## config.mk

```make
export PLATFORM = ihp-sg13g2
export DESIGN_NAME = regfile_port_arbiter_flat
export DESIGN_NICKNAME = d
export VERILOG_FILES = /design/src/rtl/regfile_arb_pkg.sv /design/src/rtl/regfile_port_arbiter_if.sv /design/src/rtl/regfile_arb_guard_ctr.sv /design/src/rtl/regfile_port_arbiter.sv /design/src/flat_wrapper.sv
export SDC_FILE = /design/constraint.sdc
export NUM_CORES = 1
export LEC_CHECK = 0
export ABC_AREA = 1
export BUFFER_PORTS_ARGS = -buffer_cell sg13g2_buf_2
export CAP_MARGIN = 30
export CORE_UTILIZATION = 45
export CTS_CLUSTER_SIZE = 5
export DETAILED_ROUTE_END_ITERATION = 7
export PLACE_DENSITY_LB_ADDON = 0.15
export SYNTH_ARGS = -nofsm -noshare
export SYNTH_HDL_FRONTEND = slang
export SYNTH_SLANG_ARGS = --single-unit
export TNS_END_PERCENT = 20
```

## constraint.sdc

```tcl
create_clock -name clk_i -period 1.7 [get_ports clk_i]
set_input_delay 0 -clock clk_i [delete_from_list [all_inputs] [get_ports clk_i]]
set_output_delay 0 -clock clk_i [all_outputs]
set_load 0.02 [all_outputs]
```

## src/rtl/regfile_arb_pkg.sv

```systemverilog
// Shared definitions for regfile_port_arbiter: the arbiter FSM state
// encoding and the address of the hardwired-zero register.
`timescale 1ns/1ps

package regfile_arb_pkg;

    typedef enum logic [2:0] {
        ST_INIT   = 3'd0,
        ST_IDLE   = 3'd1,
        ST_STALL  = 3'd2,
        ST_ACCESS = 3'd3,
        ST_RESP   = 3'd4
    } arb_state_e;

    // Register 0 reads as zero and silently drops writes.
    localparam int unsigned X0_ADDR = 32'd0;

endpackage

```

## src/rtl/regfile_port_arbiter_if.sv

```systemverilog
// Bundle of the core, debug and register-file signals around the
// regfile_port_arbiter. The arbiter uses the slave modport; the
// surrounding core/UART/register-file environment uses master.
`timescale 1ns/1ps

interface regfile_port_arbiter_if #(
    parameter int DATA_WIDTH = 32,
    parameter int ADDR_WIDTH = 5
);
    // core writeback / decode side
    logic                  core_we;
    logic [ADDR_WIDTH-1:0] core_a3;
    logic [ADDR_WIDTH-1:0] core_a1;
    logic [DATA_WIDTH-1:0] core_wd3;
    logic                  core_stall;
    // UART debug / loader side
    logic                  dbg_req;
    logic                  dbg_wr;
    logic [ADDR_WIDTH-1:0] dbg_addr;
    logic [DATA_WIDTH-1:0] dbg_wdata;
    logic                  dbg_ack;
    logic [DATA_WIDTH-1:0] dbg_rdata;
    // register file ports
    logic                  rf_we3;
    logic [ADDR_WIDTH-1:0] rf_a3;
    logic [DATA_WIDTH-1:0] rf_wd3;
    logic [ADDR_WIDTH-1:0] rf_a1;
    logic [DATA_WIDTH-1:0] rf_rd1;
    // status
    logic                  init_done;

    modport slave (
        input  core_we, core_a3, core_a1, core_wd3,
        input  dbg_req, dbg_wr, dbg_addr, dbg_wdata,
        input  rf_rd1,
        output core_stall, dbg_ack, dbg_rdata,
        output rf_we3, rf_a3, rf_wd3, rf_a1,
        output init_done
    );

    modport master (
        output core_we, core_a3, core_a1, core_wd3,
        output dbg_req, dbg_wr, dbg_addr, dbg_wdata,
        output rf_rd1,
        input  core_stall, dbg_ack, dbg_rdata,
        input  rf_we3, rf_a3, rf_wd3, rf_a1,
        input  init_done
    );

endinterface

```

## src/rtl/regfile_arb_guard_ctr.sv

```systemverilog
// Loadable down-counter with a zero flag. Used by the arbiter to hold off
// the debug side for a number of core-owned IDLE cycles after each access.
`timescale 1ns/1ps

module regfile_arb_guard_ctr #(
    parameter int WIDTH = 3
) (
    input  logic             clk_i,
    input  logic             rst_ni,
    input  logic             load_i,
    input  logic [WIDTH-1:0] load_val_i,
    input  logic             dec_i,
    output logic             zero_o
);

    logic [WIDTH-1:0] cnt_q;
    logic [WIDTH-1:0] cnt_d;

    // Load wins over decrement; decrement stops at zero
    always_comb begin
        cnt_d = cnt_q;
        if (load_i) begin
            cnt_d = load_val_i;
        end else if (dec_i && (cnt_q != {WIDTH{1'b0}})) begin
            cnt_d = cnt_q - WIDTH'(1);
        end else begin
            cnt_d = cnt_q;
        end
    end

    // Counter register
    always_ff @(posedge clk_i or negedge rst_ni) begin
        if (!rst_ni) begin
            cnt_q <= {WIDTH{1'b0}};
        end else begin
            cnt_q <= cnt_d;
        end
    end

    assign zero_o = (cnt_q == {WIDTH{1'b0}});

endmodule

```

## src/rtl/regfile_port_arbiter.sv

```systemverilog
// Shares the register file write port and read port 1 between the core
// and the UART debug/loader path. The debug side is granted after a
// one-cycle STALL, performs its access in ACCESS and is acknowledged in
// RESP; a guard counter then keeps it away for GUARD_CYCLES IDLE cycles.
// Optional feature macro: REGFILE_ARB_INIT_EN -- when defined, every reset
// is followed by a sweep that writes zero to all registers.
`timescale 1ns/1ps

module regfile_port_arbiter
    import regfile_arb_pkg::*;
#(
    parameter int DATA_WIDTH   = 32,
    parameter int ADDR_WIDTH   = 5,
    parameter int GUARD_CYCLES = 4
) (
    input  logic                 clk_i,
    input  logic                 reset_ni,
    regfile_port_arbiter_if.slave bus
);

    localparam int GUARD_W = (GUARD_CYCLES > 0) ? $clog2(GUARD_CYCLES + 1) : 1;
    localparam logic [ADDR_WIDTH-1:0] X0_A = ADDR_WIDTH'(X0_ADDR);

`ifdef REGFILE_ARB_INIT_EN
    localparam arb_state_e RESET_STATE = ST_INIT;
    localparam logic       RESET_STALL = 1'b1;
`else
    localparam arb_state_e RESET_STATE = ST_IDLE;
    localparam logic       RESET_STALL = 1'b0;
`endif

    arb_state_e            state_q;
    arb_state_e            state_d;
    logic                  ack_q;
    logic                  ack_d;
    logic                  stall_q;
    logic                  stall_d;
    logic [DATA_WIDTH-1:0] rdata_q;
    logic [DATA_WIDTH-1:0] rdata_d;

    logic                  rf_we3_s;
    logic [ADDR_WIDTH-1:0] rf_a3_s;
    logic [ADDR_WIDTH-1:0] rf_a1_s;
    logic [DATA_WIDTH-1:0] rf_wd3_s;

    logic                  guard_load_s;
    logic                  guard_dec_s;
    logic                  guard_zero_s;

`ifdef REGFILE_ARB_INIT_EN
    logic [ADDR_WIDTH-1:0] init_ptr_q;
    logic [ADDR_WIDTH-1:0] init_ptr_d;
    logic                  init_done_q;
    logic                  init_done_d;
`endif

    regfile_arb_guard_ctr #(
        .WIDTH (GUARD_W)
    ) u_guard (
        .clk_i      (clk_i),
        .rst_ni     (reset_ni),
        .load_i     (guard_load_s),
        .load_val_i (GUARD_W'(GUARD_CYCLES)),
        .dec_i      (guard_dec_s),
        .zero_o     (guard_zero_s)
    );

    // Next state, register-file port steering and debug read capture
    always_comb begin
        state_d      = state_q;
        rf_we3_s     = 1'b0;
        rf_a3_s      = bus.core_a3;
        rf_wd3_s     = bus.core_wd3;
        rf_a1_s      = bus.core_a1;
        rdata_d      = rdata_q;
        guard_load_s = 1'b0;
        guard_dec_s  = 1'b0;
`ifdef REGFILE_ARB_INIT_EN
        init_ptr_d   = init_ptr_q;
        init_done_d  = init_done_q;
`endif
        case (state_q)
`ifdef REGFILE_ARB_INIT_EN
            ST_INIT: begin
                rf_we3_s = 1'b1;
                rf_a3_s  = init_ptr_q;
                rf_wd3_s = {DATA_WIDTH{1'b0}};
                if (init_ptr_q == {ADDR_WIDTH{1'b1}}) begin
                    state_d     = ST_IDLE;
                    init_done_d = 1'b1;
                end else begin
                    init_ptr_d  = init_ptr_q + ADDR_WIDTH'(1);
                end
            end
`endif
            ST_IDLE: begin
                // The core keeps the ports in the grant cycle, so its
                // writeback in that cycle still lands.
                rf_we3_s = bus.core_we && (bus.core_a3 != X0_A);
                if (!guard_zero_s) begin
                    guard_dec_s = 1'b1;
                end else if (bus.dbg_req) begin
                    state_d = ST_STALL;
                end else begin
                    state_d = ST_IDLE;
                end
            end
            ST_STALL: begin
                state_d = ST_ACCESS;
            end
            ST_ACCESS: begin
                rf_a1_s = bus.dbg_addr;
                if (bus.dbg_wr) begin
                    rf_we3_s = (bus.dbg_addr != X0_A);
                    rf_a3_s  = bus.dbg_addr;
                    rf_wd3_s = bus.dbg_wdata;
                end else begin
                    rdata_d  = (bus.dbg_addr == X0_A) ? {DATA_WIDTH{1'b0}} : bus.rf_rd1;
                end
                state_d = ST_RESP;
            end
            ST_RESP: begin
                // Core is running again in this cycle; let its writeback through.
                rf_we3_s     = bus.core_we && (bus.core_a3 != X0_A);
                guard_load_s = 1'b1;
                state_d      = ST_IDLE;
            end
            default: begin
                state_d = ST_IDLE;
            end
        endcase
        stall_d = (state_d == ST_INIT) || (state_d == ST_STALL) || (state_d == ST_ACCESS);
        ack_d   = (state_d == ST_RESP);
    end

    // FSM state and registered handshake outputs
    always_ff @(posedge clk_i or negedge reset_ni) begin
        if (!reset_ni) begin
            state_q <= RESET_STATE;
            ack_q   <= 1'b0;
            stall_q <= RESET_STALL;
            rdata_q <= {DATA_WIDTH{1'b0}};
        end else begin
            state_q <= state_d;
            ack_q   <= ack_d;
            stall_q <= stall_d;
            rdata_q <= rdata_d;
        end
    end

`ifdef REGFILE_ARB_INIT_EN
    // Clearing-sweep pointer and sticky completion flag
    always_ff @(posedge clk_i or negedge reset_ni) begin
        if (!reset_ni) begin
            init_ptr_q  <= {ADDR_WIDTH{1'b0}};
            init_done_q <= 1'b0;
        end else begin
            init_ptr_q  <= init_ptr_d;
            init_done_q <= init_done_d;
        end
    end

    assign bus.init_done = init_done_q;
`else
    assign bus.init_done = 1'b1;
`endif

    assign bus.core_stall = stall_q;
    assign bus.dbg_ack    = ack_q;
    assign bus.dbg_rdata  = rdata_q;
    assign bus.rf_we3     = rf_we3_s;
    assign bus.rf_a3      = rf_a3_s;
    assign bus.rf_wd3     = rf_wd3_s;
    assign bus.rf_a1      = rf_a1_s;

endmodule
```

## src/flat_wrapper.sv

```systemverilog
// flat-port wrapper written by rule: the top's interface ports become plain ports
module regfile_port_arbiter_flat import regfile_arb_pkg::*;
#(
    parameter int DATA_WIDTH   = 32,
    parameter int ADDR_WIDTH   = 5,
    parameter int GUARD_CYCLES = 4
)
  (clk_i, reset_ni, bus_core_we, bus_core_a3, bus_core_a1, bus_core_wd3, bus_dbg_req, bus_dbg_wr, bus_dbg_addr, bus_dbg_wdata, bus_rf_rd1, bus_core_stall, bus_dbg_ack, bus_dbg_rdata, bus_rf_we3, bus_rf_a3, bus_rf_wd3, bus_rf_a1, bus_init_done);
  regfile_port_arbiter_if #(.DATA_WIDTH(DATA_WIDTH), .ADDR_WIDTH(ADDR_WIDTH)) bus_i ();
  input  logic clk_i;
  input  logic reset_ni;
  input wire logic [$bits(bus_i.core_we)-1:0] bus_core_we;
  input wire logic [$bits(bus_i.core_a3)-1:0] bus_core_a3;
  input wire logic [$bits(bus_i.core_a1)-1:0] bus_core_a1;
  input wire logic [$bits(bus_i.core_wd3)-1:0] bus_core_wd3;
  input wire logic [$bits(bus_i.dbg_req)-1:0] bus_dbg_req;
  input wire logic [$bits(bus_i.dbg_wr)-1:0] bus_dbg_wr;
  input wire logic [$bits(bus_i.dbg_addr)-1:0] bus_dbg_addr;
  input wire logic [$bits(bus_i.dbg_wdata)-1:0] bus_dbg_wdata;
  input wire logic [$bits(bus_i.rf_rd1)-1:0] bus_rf_rd1;
  output wire logic [$bits(bus_i.core_stall)-1:0] bus_core_stall;
  output wire logic [$bits(bus_i.dbg_ack)-1:0] bus_dbg_ack;
  output wire logic [$bits(bus_i.dbg_rdata)-1:0] bus_dbg_rdata;
  output wire logic [$bits(bus_i.rf_we3)-1:0] bus_rf_we3;
  output wire logic [$bits(bus_i.rf_a3)-1:0] bus_rf_a3;
  output wire logic [$bits(bus_i.rf_wd3)-1:0] bus_rf_wd3;
  output wire logic [$bits(bus_i.rf_a1)-1:0] bus_rf_a1;
  output wire logic [$bits(bus_i.init_done)-1:0] bus_init_done;
  assign bus_i.core_we = bus_core_we;
  assign bus_i.core_a3 = bus_core_a3;
  assign bus_i.core_a1 = bus_core_a1;
  assign bus_i.core_wd3 = bus_core_wd3;
  assign bus_i.dbg_req = bus_dbg_req;
  assign bus_i.dbg_wr = bus_dbg_wr;
  assign bus_i.dbg_addr = bus_dbg_addr;
  assign bus_i.dbg_wdata = bus_dbg_wdata;
  assign bus_i.rf_rd1 = bus_rf_rd1;
  assign bus_core_stall = bus_i.core_stall;
  assign bus_dbg_ack = bus_i.dbg_ack;
  assign bus_dbg_rdata = bus_i.dbg_rdata;
  assign bus_rf_we3 = bus_i.rf_we3;
  assign bus_rf_a3 = bus_i.rf_a3;
  assign bus_rf_wd3 = bus_i.rf_wd3;
  assign bus_rf_a1 = bus_i.rf_a1;
  assign bus_init_done = bus_i.init_done;
  regfile_port_arbiter #(.DATA_WIDTH(DATA_WIDTH), .ADDR_WIDTH(ADDR_WIDTH), .GUARD_CYCLES(GUARD_CYCLES)) u_core (.clk_i(clk_i), .reset_ni(reset_ni), .bus(bus_i));
endmodule
```

After elaboration in Yosys (flattened, before gate mapping):

Cells that the tools add are included.
W data, S select, Z words.

* bitwise gates (word level): 1
* reductions and logical operators: 13
* $add $sub $neg: 1
* muxes and demuxes: 16
* equality and inequality tests: 7

Operators by type and width (count)
* $mux W32: 3
* $mux W5: 3
* $eq A3 B2 Y1 const B: 4
* $reduce_bool A5 Y1: 2
* $mux W3: 3
* $pmux W3 S3: 1
* $eq A3 B3 Y1 const B: 2
* $logic_not A3 Y1: 2
* $logic_not A5 Y1: 1
* $mux W1: 4
* $eq A3 B1 Y1 const B: 1
* $reduce_bool A3 Y1: 1
* $sub A3 B1 Y3 const B: 1
* $logic_and A1 B1 Y1: 2
* $logic_or A1 B1 Y1: 2
* $mux W2: 1
* $pmux W1 S2: 1
* $reduce_and A2 Y1: 1
* $reduce_bool A2 Y1: 1
* $reduce_or A2 Y1: 1
* $not A1 Y1: 1

* output and inout bits: 78
* word-level logic and storage cells: 43
* bits in registers: 40
* bits of input ports: 116

Longest topological paths before layout:

Gate-level depths: netlist of the first run.

* word-level depth: 6
* depth in mapped cells: 7
* mapped depth without buffers: 6

Modules after synthesis:

Synthesis of the first run repeated with hierarchy kept, for this count alone.

* cells, all modules: 326
* area, all modules: 4095.1 um^2

By module, submodules not included
* regfile_port_arbiter: area an instance 3746.7 um^2, times used 1, cells an instance 299
* regfile_arb_guard_ctr: area an instance 348.4 um^2, times used 1, cells an instance 27

Least setup slack after synthesis of the first run:

No wires, ideal clock.

* path kind: reg2reg
* from: reg u_core.bus.dbg_ack (netlist name)
* to: reg u_core.rdata_q[0], in the netlist u_core.bus.dbg_rdata[0]
* period minus slack after synthesis: 904 ps
* arrival: 784 ps
* library setup time: 120 ps
* stages on the path, launching flop included: 8
* path slack: 796 ps
* path through: dfrbpq_1 > nor2_2 > nand2_2 > nor2_2 > inv_2 > buf_1 > nand2_1 > nand2_1

RTL lines
* to (signal assigned): RTL line regfile_port_arbiter.sv:142 `rdata_q <= {DATA_WIDTH{1'b0}};`
* to (signal assigned): RTL line regfile_port_arbiter.sv:147 `rdata_q <= rdata_d;`
* to (decl): RTL line regfile_port_arbiter.sv:38 `logic [DATA_WIDTH-1:0] rdata_q;`

==> run metrics, run 1 <==
antenna violations before repair=0; routed length on Metal2=about 7.2 mm; clock skew=~0.0030 ns; number of CTS-inserted buffers=9; delay contributed by the slowest stage of the critical path=between 0.2 and 0.25 ns; switching share of power=0.316; horizontal die dimension=130 um; worst slew margin relative to its limit=0.905; Worst Hold Margin=about 0.028 ns; max-slew violation total from the final report=0; Metal4 wire length=about 180 um; Critical Path Slowest Stage Cell=sg13g2_dfrbpq_1; switching power summed over all nets=around 1.2 mW; highest fanout seen on the critical path=8; placed insts=roughly 530; row count=24; mean routed wirelength per cell=around 24 um; sort of element at the end of the critical path=output port; net count after synthesis=435; number of global-route vias before repair=2887; Tcrit/Tclk final=0.864; sinks on the clock net=38; Crit path max-delay family=buffers and inverters; count of final setup violators=0; IR Drop Worst-Case VDD=about 4300 uV; hold crit path type=input pin to register; violation count after the first detailed-route iteration=around 160; post-route minimum period=1.47 ns; part of the total power dissipated in sequential elements=0.507; final standard cell count with taps included and fillers excluded=around 570; total global routing overflow=0; clock latency of the later-clocked register in the worst-skew pair=about 0.22 ns; Syn Std Cell Area=between 4000 and 5000 sq um; gate count of the mapped netlist=319; internal power component=around 2.6 mW; Avg Inst Size Synth=about 13 sq um; critical path's most frequent cell=sg13g2_buf_1; length of the first detailed-routing pass in iterations=4; transition time at the pin with the least slew margin=0.238 ns; CTS tree=done; total global routing track utilization=0.108; antenna diode instance count=0; Filler Cell Count=just under 400; total power divided by cell area=between 500 and 600 nW/um^2; Synth Warn #=1; routed via count=2825; post-CTS resize count=0; reported max-cap violation count=0; clock network fraction of total power=0.103; core utilization of the finished layout=0.768; Setup TNS Final=0 ns; Detailed Place HPWL=roughly 11 mm; buffers plus inverters on the worst setup path=4; startpoint-to-endpoint class of the critical path=register to output port; maximum number of pins on one net before global-route repair=9; leading cell types in the layout, fill and taps excluded=192 x sg13g2_buf_2, 112 x sg13g2_nand2_1, 47 x sg13g2_inv_1; core area=between 8000 and 9000 sq um; buffers inserted during post-CTS setup optimization=0; Area Overhead vs Synth=62.8%; #FFs+latches synth=38; overall routed net length=13.7 mm; H-tree levels=3; total power draw=roughly 3.8 mW; data arrival time of the critical path=1.47 ns; clock tree root buffer cell=sg13g2_buf_4; sort of element at the start of the critical path=register; via density per instance=roughly 4.9; Total Nets Final=687; residual DRC count=0; die boundary height=approximately 130 um; number of distinct library cell variants in the gate-level netlist after synthesis=18; Metal3 WL=6.27 mm; post-synthesis sequential area ratio=0.462; number of hold violations in the final report=0; largest buffer count on any clock path=2; most frequent standard cell in the layout excluding fill and tap cells=sg13g2_buf_2; clock transition time at the flip-flop clock pins of the worst setup and hold paths=approximately 0.040 ns; number of buffers added on ports=about 190; setup repair after global routing missed its margin=false; antenna viol nets, final=0; num tapcells=0; max-fanout violation count=0; required time at the endpoint of the critical path=~1.7 ns; starting density of the core=0.472; Leakage=172 nW; Max Fclk=between 600 and 700 MHz; chain of cells forming the critical path=nor2_2, nand2_2, nor2_2, buf_1, buf_1, buf_1, nand2_1, o21ai_1, buf_2; die area=around 17000 sq um; result of the run=complete, no violations; fraction of final layout cells sized beyond drive strength 1=0.361; relative contribution of combinational cells to total power=0.390; I/O pin count=194; wire length of the first global-routing pass=between 20 and 25 mm; Placer Congestion=between 0.6 and 0.7
## what timing repair did
item,CTS,global route
endpoints found under the setup margin,0,0
hold endpoints to repair,38,0
hold buffers,34,0
## tightest hold or removal path, delay by kind of cell
kind | cells | cell delay (ns)
and+or+nand+nor | 3 | 0.14
buffers and inverters | 1 | 0.07
## worst paths after layout
path | from | to | slack [ns] | depth (start not counted)
setup / recovery | u_core.bus.dbg_ack$_DFF_PN0_ | bus_rf_wd3[19] | 0.23 | 9
hold / removal | bus_dbg_wr | u_core.bus.dbg_rdata[20]$_DFFE_PN0P_ | 0.03 | 4
setup reg to reg | u_core.bus.dbg_ack$_DFF_PN0_ | u_core.bus.dbg_rdata[4]$_DFFE_PN0P_ | 0.48 | 7
hold reg to reg | u_core.bus.dbg_rdata[11]$_DFFE_PN0P_ | u_core.bus.dbg_rdata[11]$_DFFE_PN0P_ | 0.30 | 2
max in group asynchronous | reset_ni | u_core.bus.dbg_rdata[26]$_DFFE_PN0P_ | 0.80 | 4
min in group asynchronous | reset_ni | u_core.u_guard.cnt_q[1]$_DFFE_PN0P_ | 0.36 | 2
## cell families (layout without fill, tap and decap cells)
logic type                after synthesis  count (layout)  synth area share
DFF                                    38              38             0.462
xor gates and xnor gates                1               1           0.00360
and+or+nand+nor                       167             167             0.323
buffers and inverters                  66             318             0.103
other                                   1               1           0.00180
AOI/OAI and AO/OA                      45              45             0.102
muxes                                   1               1           0.00450
## layout make-up
cell class / count / area, sq um / share of cell area
Timing Repair Buffer: 261 / 2550 / 0.389
Sequential cell: 38 / 1860 / 0.284
Multi-Input combinational cell: 214 / 1750 / 0.266
Inverter: 46 / 252 / 0.0385
Clock buffer: 9 / 131 / 0.0199
Clock inverter: 2 / 10.9 / 0.00166
Tie cell: 1 / 7.26 / 0.00111
## power groups by stage
stage | sequential [mW] | combinational (mW) | clock (mW)
5_1_grt | 1.95 | 1.61 | 0.436
3_5_place_dp | 1.93 | 1.43 | 0
4_1_cts | 1.92 | 1.48 | 0.400
3_3_place_gp | 1.91 | 1.40 | 0
6_report | 1.92 | 1.47 | 0.391
2_1_floorplan | 2.10 | 0.588 | 0
## synthesized netlist by cell type
cell / number / area, sq um
sg13g2_a21oi_1: 6 / 54.4
sg13g2_nor2_1: 10 / 72.6
sg13g2_nand2b_1: 2 / 18.1
sg13g2_dfrbpq_1: 38 / 1860
sg13g2_nand2_1: 112 / 813
sg13g2_nand2_2: 1 / 10.9
sg13g2_nor2_2: 3 / 32.7
sg13g2_nor3_1: 1 / 9.07
sg13g2_nand3_1: 38 / 345
sg13g2_tiehi: 1 / 7.26
sg13g2_buf_2: 9 / 81.6
sg13g2_inv_1: 45 / 245
sg13g2_xor2_1: 1 / 14.5
sg13g2_a21o_1: 1 / 12.7
sg13g2_mux2_1: 1 / 18.1
sg13g2_o21ai_1: 38 / 345
sg13g2_buf_1: 11 / 79.8
sg13g2_inv_2: 1 / 7.26
## layer usage
metal,vias up,share of wire,GRT usage
Metal5,-,0,0
Metal3,43,0.46,0.173
Metal1,1520,-,-
Metal4,0,0.013,0
Metal2,1262,0.53,0.271
## state kept, by name, summed over array words and instances, names as in the netlist
name	cells
u_core.bus.core_stall	1
u_core.bus.dbg_rdata	32
u_core.u_guard.cnt_q	3
u_core.state_q	1
u_core.bus.dbg_ack	1
## per-stage QoR
stage	setup slack [ns]	instance area, sq um
2_1_floorplan	0.796	4030
3_3_place_gp	0.537	5860
3_5_place_dp	0.476	5860
4_1_cts	0.226	6560
5_1_grt	0.0810	6560
6_report	0.232	6560
No activity file was read; power rests on OpenSTA's default activity.
==> run 2: changes to the inputs <==
--- a/config.mk
+++ b/config.mk
@@ -5,13 +5,13 @@
 export SDC_FILE = /design/constraint.sdc
 export NUM_CORES = 1
 export LEC_CHECK = 0
-export ABC_AREA = 1
 export BUFFER_PORTS_ARGS = -buffer_cell sg13g2_buf_2
 export CAP_MARGIN = 30
-export CORE_UTILIZATION = 45
+export CORE_UTILIZATION = 46
 export CTS_CLUSTER_SIZE = 5
 export DETAILED_ROUTE_END_ITERATION = 7
-export PLACE_DENSITY_LB_ADDON = 0.15
+export PLACE_DENSITY = 0.95
+export SKIP_CTS_REPAIR_TIMING = 1
 export SYNTH_ARGS = -nofsm -noshare
 export SYNTH_HDL_FRONTEND = slang
 export SYNTH_SLANG_ARGS = --single-unit
==> run metrics, run 2 <==
total global routing track utilization=0.104; length of the first detailed-routing pass in iterations=4; #FFs+latches synth=38; list of most frequent post-synthesis cells=71 x sg13g2_mux2_1, 38 x sg13g2_dfrbpq_1, 38 x sg13g2_inv_1, 36 x sg13g2_a21oi_1, 10 x sg13g2_buf_1; worst setup slack after placement=0.450 ns; count of final setup violators=0; violation count after the first detailed-route iteration=just under 100; Setup TNS Final=0 ns; row count=25; worst slew margin relative to its limit=0.862; most frequent standard cell in the layout excluding fill and tap cells=sg13g2_buf_2; Max Fclk=approximately 670 MHz; final standard cell count with taps included and fillers excluded=450; core area=roughly 9100 sq um; clock latency of the later-clocked register in the worst-skew pair=0.22 ns; number of flip-flops under the largest register name=32; max-fanout violation count=0; max-slew violation total from the final report=0; fraction of final layout cells sized beyond drive strength 1=0.469; total power draw=approximately 4 mW; hold crit path type=input pin to register; die boundary height=131 um; reported max-cap violation count=0; most instantiated library cell after synthesis=sg13g2_mux2_1; antenna viol nets, final=0; Final Instance Area=roughly 6200 sq um; number of CTS-inserted buffers=9; horizontal die dimension=approximately 130 um; total power divided by cell area=about 640 nW/um^2; gate count of the mapped netlist=about 240; most instantiated flip-flop cell in the synthesis netlist=sg13g2_dfrbpq_1; antenna diode instance count=0; num tapcells=0; largest buffer count on any clock path=2; Detailed Place HPWL=roughly 12 mm; Syn Std Cell Area=4280 sq um; Synth Warn #=1; number of global-route vias before repair=roughly 2400; leading area contributor after synthesis=sg13g2_dfrbpq_1; Worst Hold Margin=~0.028 ns; core utilization of the finished layout=0.680; net count after synthesis=roughly 350; clock transition time at the flip-flop clock pins of the worst setup and hold paths=approximately 0.04 ns; highest fanout seen on the critical path=8; overall routed net length=13.4 mm; number of distinct library cell variants in the gate-level netlist after synthesis=26; placed insts=roughly 440; number of buffers added on ports=192; clock skew=between 0.002 and 0.003 ns; Filler Cell Count=430; die area=approximately 17000 sq um; mean routed wirelength per cell=between 20 and 30 um; I/O pin count=194; result of the run=complete, no violations; Tcrit/Tclk final=0.876; via density per instance=5.34; IR Drop Worst-Case VDD=around 8700 uV; Critical Path Slowest Stage Cell=sg13g2_buf_1; Area Overhead vs Synth=44.1%; H-tree levels=3; transition time at the pin with the least slew margin=between 0.3 and 0.4 ns; Total Nets Final=roughly 570; leading cell types in the layout, fill and taps excluded=196 x sg13g2_buf_2, 71 x sg13g2_mux2_1, 40 x sg13g2_inv_1; antenna violations before repair=0; startpoint-to-endpoint class of the critical path=register to output port; sinks on the clock net=38; post-route minimum period=about 1.5 ns; delay contributed by the slowest stage of the critical path=0.29 ns; starting density of the core=0.472; Worst Slack Setup Final=approximately 0.21 ns; maximum number of pins on one net before global-route repair=9; total global routing overflow=0; CTS tree=done; routed via count=around 2400; wire length of the first global-routing pass=between 15 and 20 mm; Placer Congestion=between 0.6 and 0.7; sort of element at the end of the critical path=output port; number of hold violations in the final report=0; data arrival time of the critical path=between 1 and 1.5 ns; post-placement cell area=about 6000 sq um; required time at the endpoint of the critical path=1.70 ns; sort of element at the start of the critical path=register; top cell type's share of synthesized area=0.435; post-synthesis sequential area ratio=0.435; setup repair after global routing missed its margin=false; residual DRC count=0; top cells by area in the synthesized netlist=sg13g2_dfrbpq_1 43%, sg13g2_mux2_1 30%, sg13g2_a21oi_1 7.6%; Avg Inst Size Synth=between 15 and 20 sq um; chain of cells forming the critical path=or2_2, nor3_2, buf_1, mux2_1, buf_2; clock tree root buffer cell=sg13g2_buf_4; Leakage=230 nW
-- run 2: cell types whose count changed after synthesis, sizes merged, moves of 3 or more --
cell | previous run | this run
nor2 | 13 | 3
nand3 | 38 | 4
inv | 46 | 38
nor4 | 0 | 3
buf | 20 | 17
o21ai | 38 | 3
nor2b | 0 | 3
mux2 | 1 | 74
a21oi | 6 | 36
nand2 | 113 | 5
-- run 2: cell families (layout without fill, tap and decap cells) --
| logic type | count (synthesis) | count (layout) | share of synthesized area |
|---|---|---|---|
| AOI/OAI and AO/OA | 42 | 42 | 0.0915 |
| and+or+nand+nor | 26 | 26 | 0.0585 |
| muxes | 74 | 74 | 0.315 |
| buffers and inverters | 55 | 269 | 0.0987 |
| other | 1 | 1 | 0.00169 |
| DFF | 38 | 38 | 0.435 |
-- run 2: layout make-up --
type / instances / area [sq um] / area share
clock buffers: 9 / 131 / 0.0212
clock inverters: 2 / 10.9 / 0.00176
flip-flops and latches: 38 / 1860 / 0.302
multi-input cells: 142 / 1990 / 0.323
repair buffers: 220 / 1960 / 0.318
inverters: 38 / 207 / 0.0335
tie cells: 1 / 7.26 / 0.00118
-- run 2: worst max-delay path, delay by kind of cell, from the launching register on --
family / cells / cell delay [ns]
buffers and inverters: 2 / 0.40
flip-flops: 1 / 0.23
multiplexers: 1 / 0.24
AND/OR/NAND/NOR: 2 / 0.40
-- run 2: where the power goes --
group | internal [mW] | switching (mW)
registers | 1.78 | 0.168
logic | 0.788 | 0.799
clock network | 0.197 | 0.191
total | 2.77 | 1.16
-- run 2: path summary, 6_finish.rpt --
check	depth (start not counted)	slack [ns]	start	to
min	4	0.03	bus_rf_rd1[19]	u_core.bus.dbg_rdata[19]$_DFFE_PN0P_
max	5	0.21	u_core.state_q[0]$_DFF_PN1_	bus_rf_wd3[2]
max reg2reg	4	0.51	u_core.state_q[0]$_DFF_PN1_	u_core.bus.dbg_rdata[7]$_DFFE_PN0P_
min in group asynchronous	2	0.38	reset_ni	u_core.u_guard.cnt_q[2]$_DFFE_PN0P_
max in group asynchronous	4	0.87	reset_ni	u_core.bus.dbg_rdata[20]$_DFFE_PN0P_
min reg2reg	1	0.32	u_core.bus.dbg_rdata[29]$_DFFE_PN0P_	u_core.bus.dbg_rdata[29]$_DFFE_PN0P_
-- run 2: routing by layer --
layer / vias up / routed length, um / GRT usage
Metal4: 2 / 120 / 0
Metal2: 1110 / 6370 / 0.243
Metal5: - / 33 / 0
Metal1: 1258 / - / -
Metal3: 35 / 6840 / 0.178
==> run 3: changes to the inputs <==
--- a/config.mk
+++ b/config.mk
@@ -6,13 +6,13 @@
 export NUM_CORES = 1
 export LEC_CHECK = 0
 export BUFFER_PORTS_ARGS = -buffer_cell sg13g2_buf_2
-export CAP_MARGIN = 30
-export CORE_UTILIZATION = 46
+export CORE_UTILIZATION = 47
 export CTS_CLUSTER_SIZE = 5
 export DETAILED_ROUTE_END_ITERATION = 7
 export PLACE_DENSITY = 0.95
 export SKIP_CTS_REPAIR_TIMING = 1
 export SYNTH_ARGS = -nofsm -noshare
 export SYNTH_HDL_FRONTEND = slang
+export SYNTH_HIERARCHICAL = 1
 export SYNTH_SLANG_ARGS = --single-unit
 export TNS_END_PERCENT = 20
==> run metrics, run 3 <==
result of the run=complete, no violations; horizontal die dimension=between 100 and 150 um; num tapcells=0; core utilization of the finished layout=0.686; Syn Std Cell Area=roughly 4300 sq um; violation count after the first detailed-route iteration=roughly 150; leading cell types in the layout, fill and taps excluded=193 x sg13g2_buf_2, 74 x sg13g2_mux2_1, 41 x sg13g2_inv_1; Leakage=between 200 and 250 nW; antenna viol nets, final=0; hold crit path type=input pin to register; reported max-cap violation count=0; highest fanout seen on the critical path=8; clock skew=roughly 0.0037 ns; largest buffer count on any clock path=2; total power draw=approximately 4 mW; data arrival time of the critical path=1.45 ns; most instantiated library cell after synthesis=sg13g2_mux2_1; die boundary height=between 100 and 150 um; mean routed wirelength per cell=approximately 30 um; via density per instance=between 5 and 6; Total Nets Final=about 570; routed via count=about 2400; maximum number of pins on one net before global-route repair=9; sort of element at the end of the critical path=output port; Detailed Place HPWL=11.8 mm; Worst Slack Setup Final=approximately 0.25 ns; die area=around 17000 sq um; top cells by area in the synthesized netlist=sg13g2_dfrbpq_1 43%, sg13g2_mux2_1 31%, sg13g2_a21oi_1 7.3%; Avg Inst Size Synth=between 15 and 20 sq um; count of final setup violators=0; number of global-route vias before repair=between 2000 and 2500; core area=about 9000 sq um; total global routing overflow=0; max-fanout violation count=0; leading area contributor after synthesis=sg13g2_dfrbpq_1; worst setup slack after placement=roughly 0.33 ns; #FFs+latches synth=38; number of buffers added on ports=192; Filler Cell Count=about 450; gate count of the mapped netlist=230; startpoint-to-endpoint class of the critical path=register to output port; required time at the endpoint of the critical path=about 1.7 ns; sinks on the clock net=38; Synth Warn #=5; antenna diode instance count=0; post-route minimum period=about 1.4 ns; row count=25; number of distinct library cell variants in the gate-level netlist after synthesis=26; most instantiated flip-flop cell in the synthesis netlist=sg13g2_dfrbpq_1; most frequent standard cell in the layout excluding fill and tap cells=sg13g2_buf_2; residual DRC count=0; Setup TNS Final=0 ns; CTS tree=done; Tcrit/Tclk final=0.852; clock transition time at the flip-flop clock pins of the worst setup and hold paths=around 0.040 ns; number of hold violations in the final report=0; number of CTS-inserted buffers=9; clock tree root buffer cell=sg13g2_buf_4; length of the first detailed-routing pass in iterations=4; top cell type's share of synthesized area=0.428; post-synthesis sequential area ratio=0.428; max-slew violation total from the final report=0; H-tree levels=3; sort of element at the start of the critical path=register; I/O pin count=194; Max Fclk=about 700 MHz; worst slew margin relative to its limit=0.863; setup repair after global routing missed its margin=false; starting density of the core=0.482; total global routing track utilization=0.103; antenna violations before repair=0; list of most frequent post-synthesis cells=74 x sg13g2_mux2_1, 39 x sg13g2_inv_1, 38 x sg13g2_dfrbpq_1, 35 x sg13g2_a21oi_1, 11 x sg13g2_buf_8; wire length of the first global-routing pass=approximately 19 mm; transition time at the pin with the least slew margin=0.344 ns; fraction of final layout cells sized beyond drive strength 1=0.464; number of flip-flops under the largest register name=32; overall routed net length=roughly 13 mm; clock latency of the later-clocked register in the worst-skew pair=~0.22 ns; IR Drop Worst-Case VDD=slightly above 5000 uV; Placer Congestion=0.591; Area Overhead vs Synth=42.4%; total power divided by cell area=around 630 nW/um^2
-- run 3: cell count changes after synthesis, moves of 2 or more --
cell	previous run	this run
sg13g2_buf_1	10	1
sg13g2_buf_8	3	11
sg13g2_nand3_1	4	0
sg13g2_mux2_1	71	74
sg13g2_nor2b_1	3	0
sg13g2_nor2b_2	0	2
sg13g2_o21ai_1	3	1
-- run 3: logic make-up (layout without fill, tap and decap cells) --
family	Yosys count	count (layout)	synth area share
multiplexers	76	76	0.318
buffers and inverters	53	271	0.114
AO/OA/AOI/OAI	41	41	0.0901
flip-flops	38	38	0.428
AND/OR/NAND/NOR	20	20	0.0463
other	2	4	0.00334
-- run 3: metrics by stage --
stage | cells | hold slack, ns | area, sq um
final | 450 | 0.0325 | 6190
after global routing | 450 | 0.0182 | 6190
after CTS | 448 | -0.0129 | 6160
after detailed placement | 437 | 0.220 | 6020
after global placement | 437 | 0.212 | 6020
after floorplan | 232 | 0.0970 | 4360
-- run 3: cell type report --
cell class	count	area [sq um]	share of cell area
tie cells	4	29.0	0.00469
clock buffers	9	131	0.0211
flip-flops and latches	38	1860	0.301
clock inverters	2	10.9	0.00176
multi-input cells	137	1980	0.319
inverters	39	212	0.0343
repair buffers	221	1970	0.318
-- run 3: power by group --
group / switching [mW] / internal, mW / total, mW
combinational: 0.771 / 0.779 / 1.55
sequential: 0.169 / 1.80 / 1.97
clock: 0.192 / 0.197 / 0.389
-- run 3: worst max-delay path, cell delays in order, from the launching register on --
cell	delay, ns
sg13g2_dfrbpq_1	0.21
sg13g2_nor2_1	0.11
sg13g2_and3_1	0.16
sg13g2_buf_1	0.18
sg13g2_buf_1	0.25
sg13g2_mux2_1	0.22
sg13g2_buf_2	0.11
-- run 3: worst paths after layout --
check,start,endpoint,slack [ns],depth (start not counted)
setup / recovery,u_core/bus.dbg_ack$_DFF_PN0_,bus_rf_wd3[20],0.25,6
hold / removal,bus_rf_rd1[25],u_core/bus.dbg_rdata[25]$_DFFE_PN0P_,0.03,4
setup reg to reg,u_core/state_q[1]$_DFF_PN0_,u_core/bus.dbg_rdata[22]$_DFFE_PN0P_,0.32,6
hold reg to reg,u_core/bus.dbg_ack$_DFF_PN0_,u_core/state_q[1]$_DFF_PN0_,0.30,1
max in group asynchronous,reset_ni,u_core/bus.dbg_rdata[22]$_DFFE_PN0P_,0.87,4
min in group asynchronous,reset_ni,u_core/state_q[1]$_DFF_PN0_,0.36,2
-- run 3: per-layer routing --
layer / wire, um / global-route usage / vias to the layer above
Metal5: 0 / 0 / -
Metal4: 209 / 0 / 0
Metal1: - / - / 1242
Metal2: 8030 / 0.291 / 1105
Metal3: 5150 / 0.141 / 46
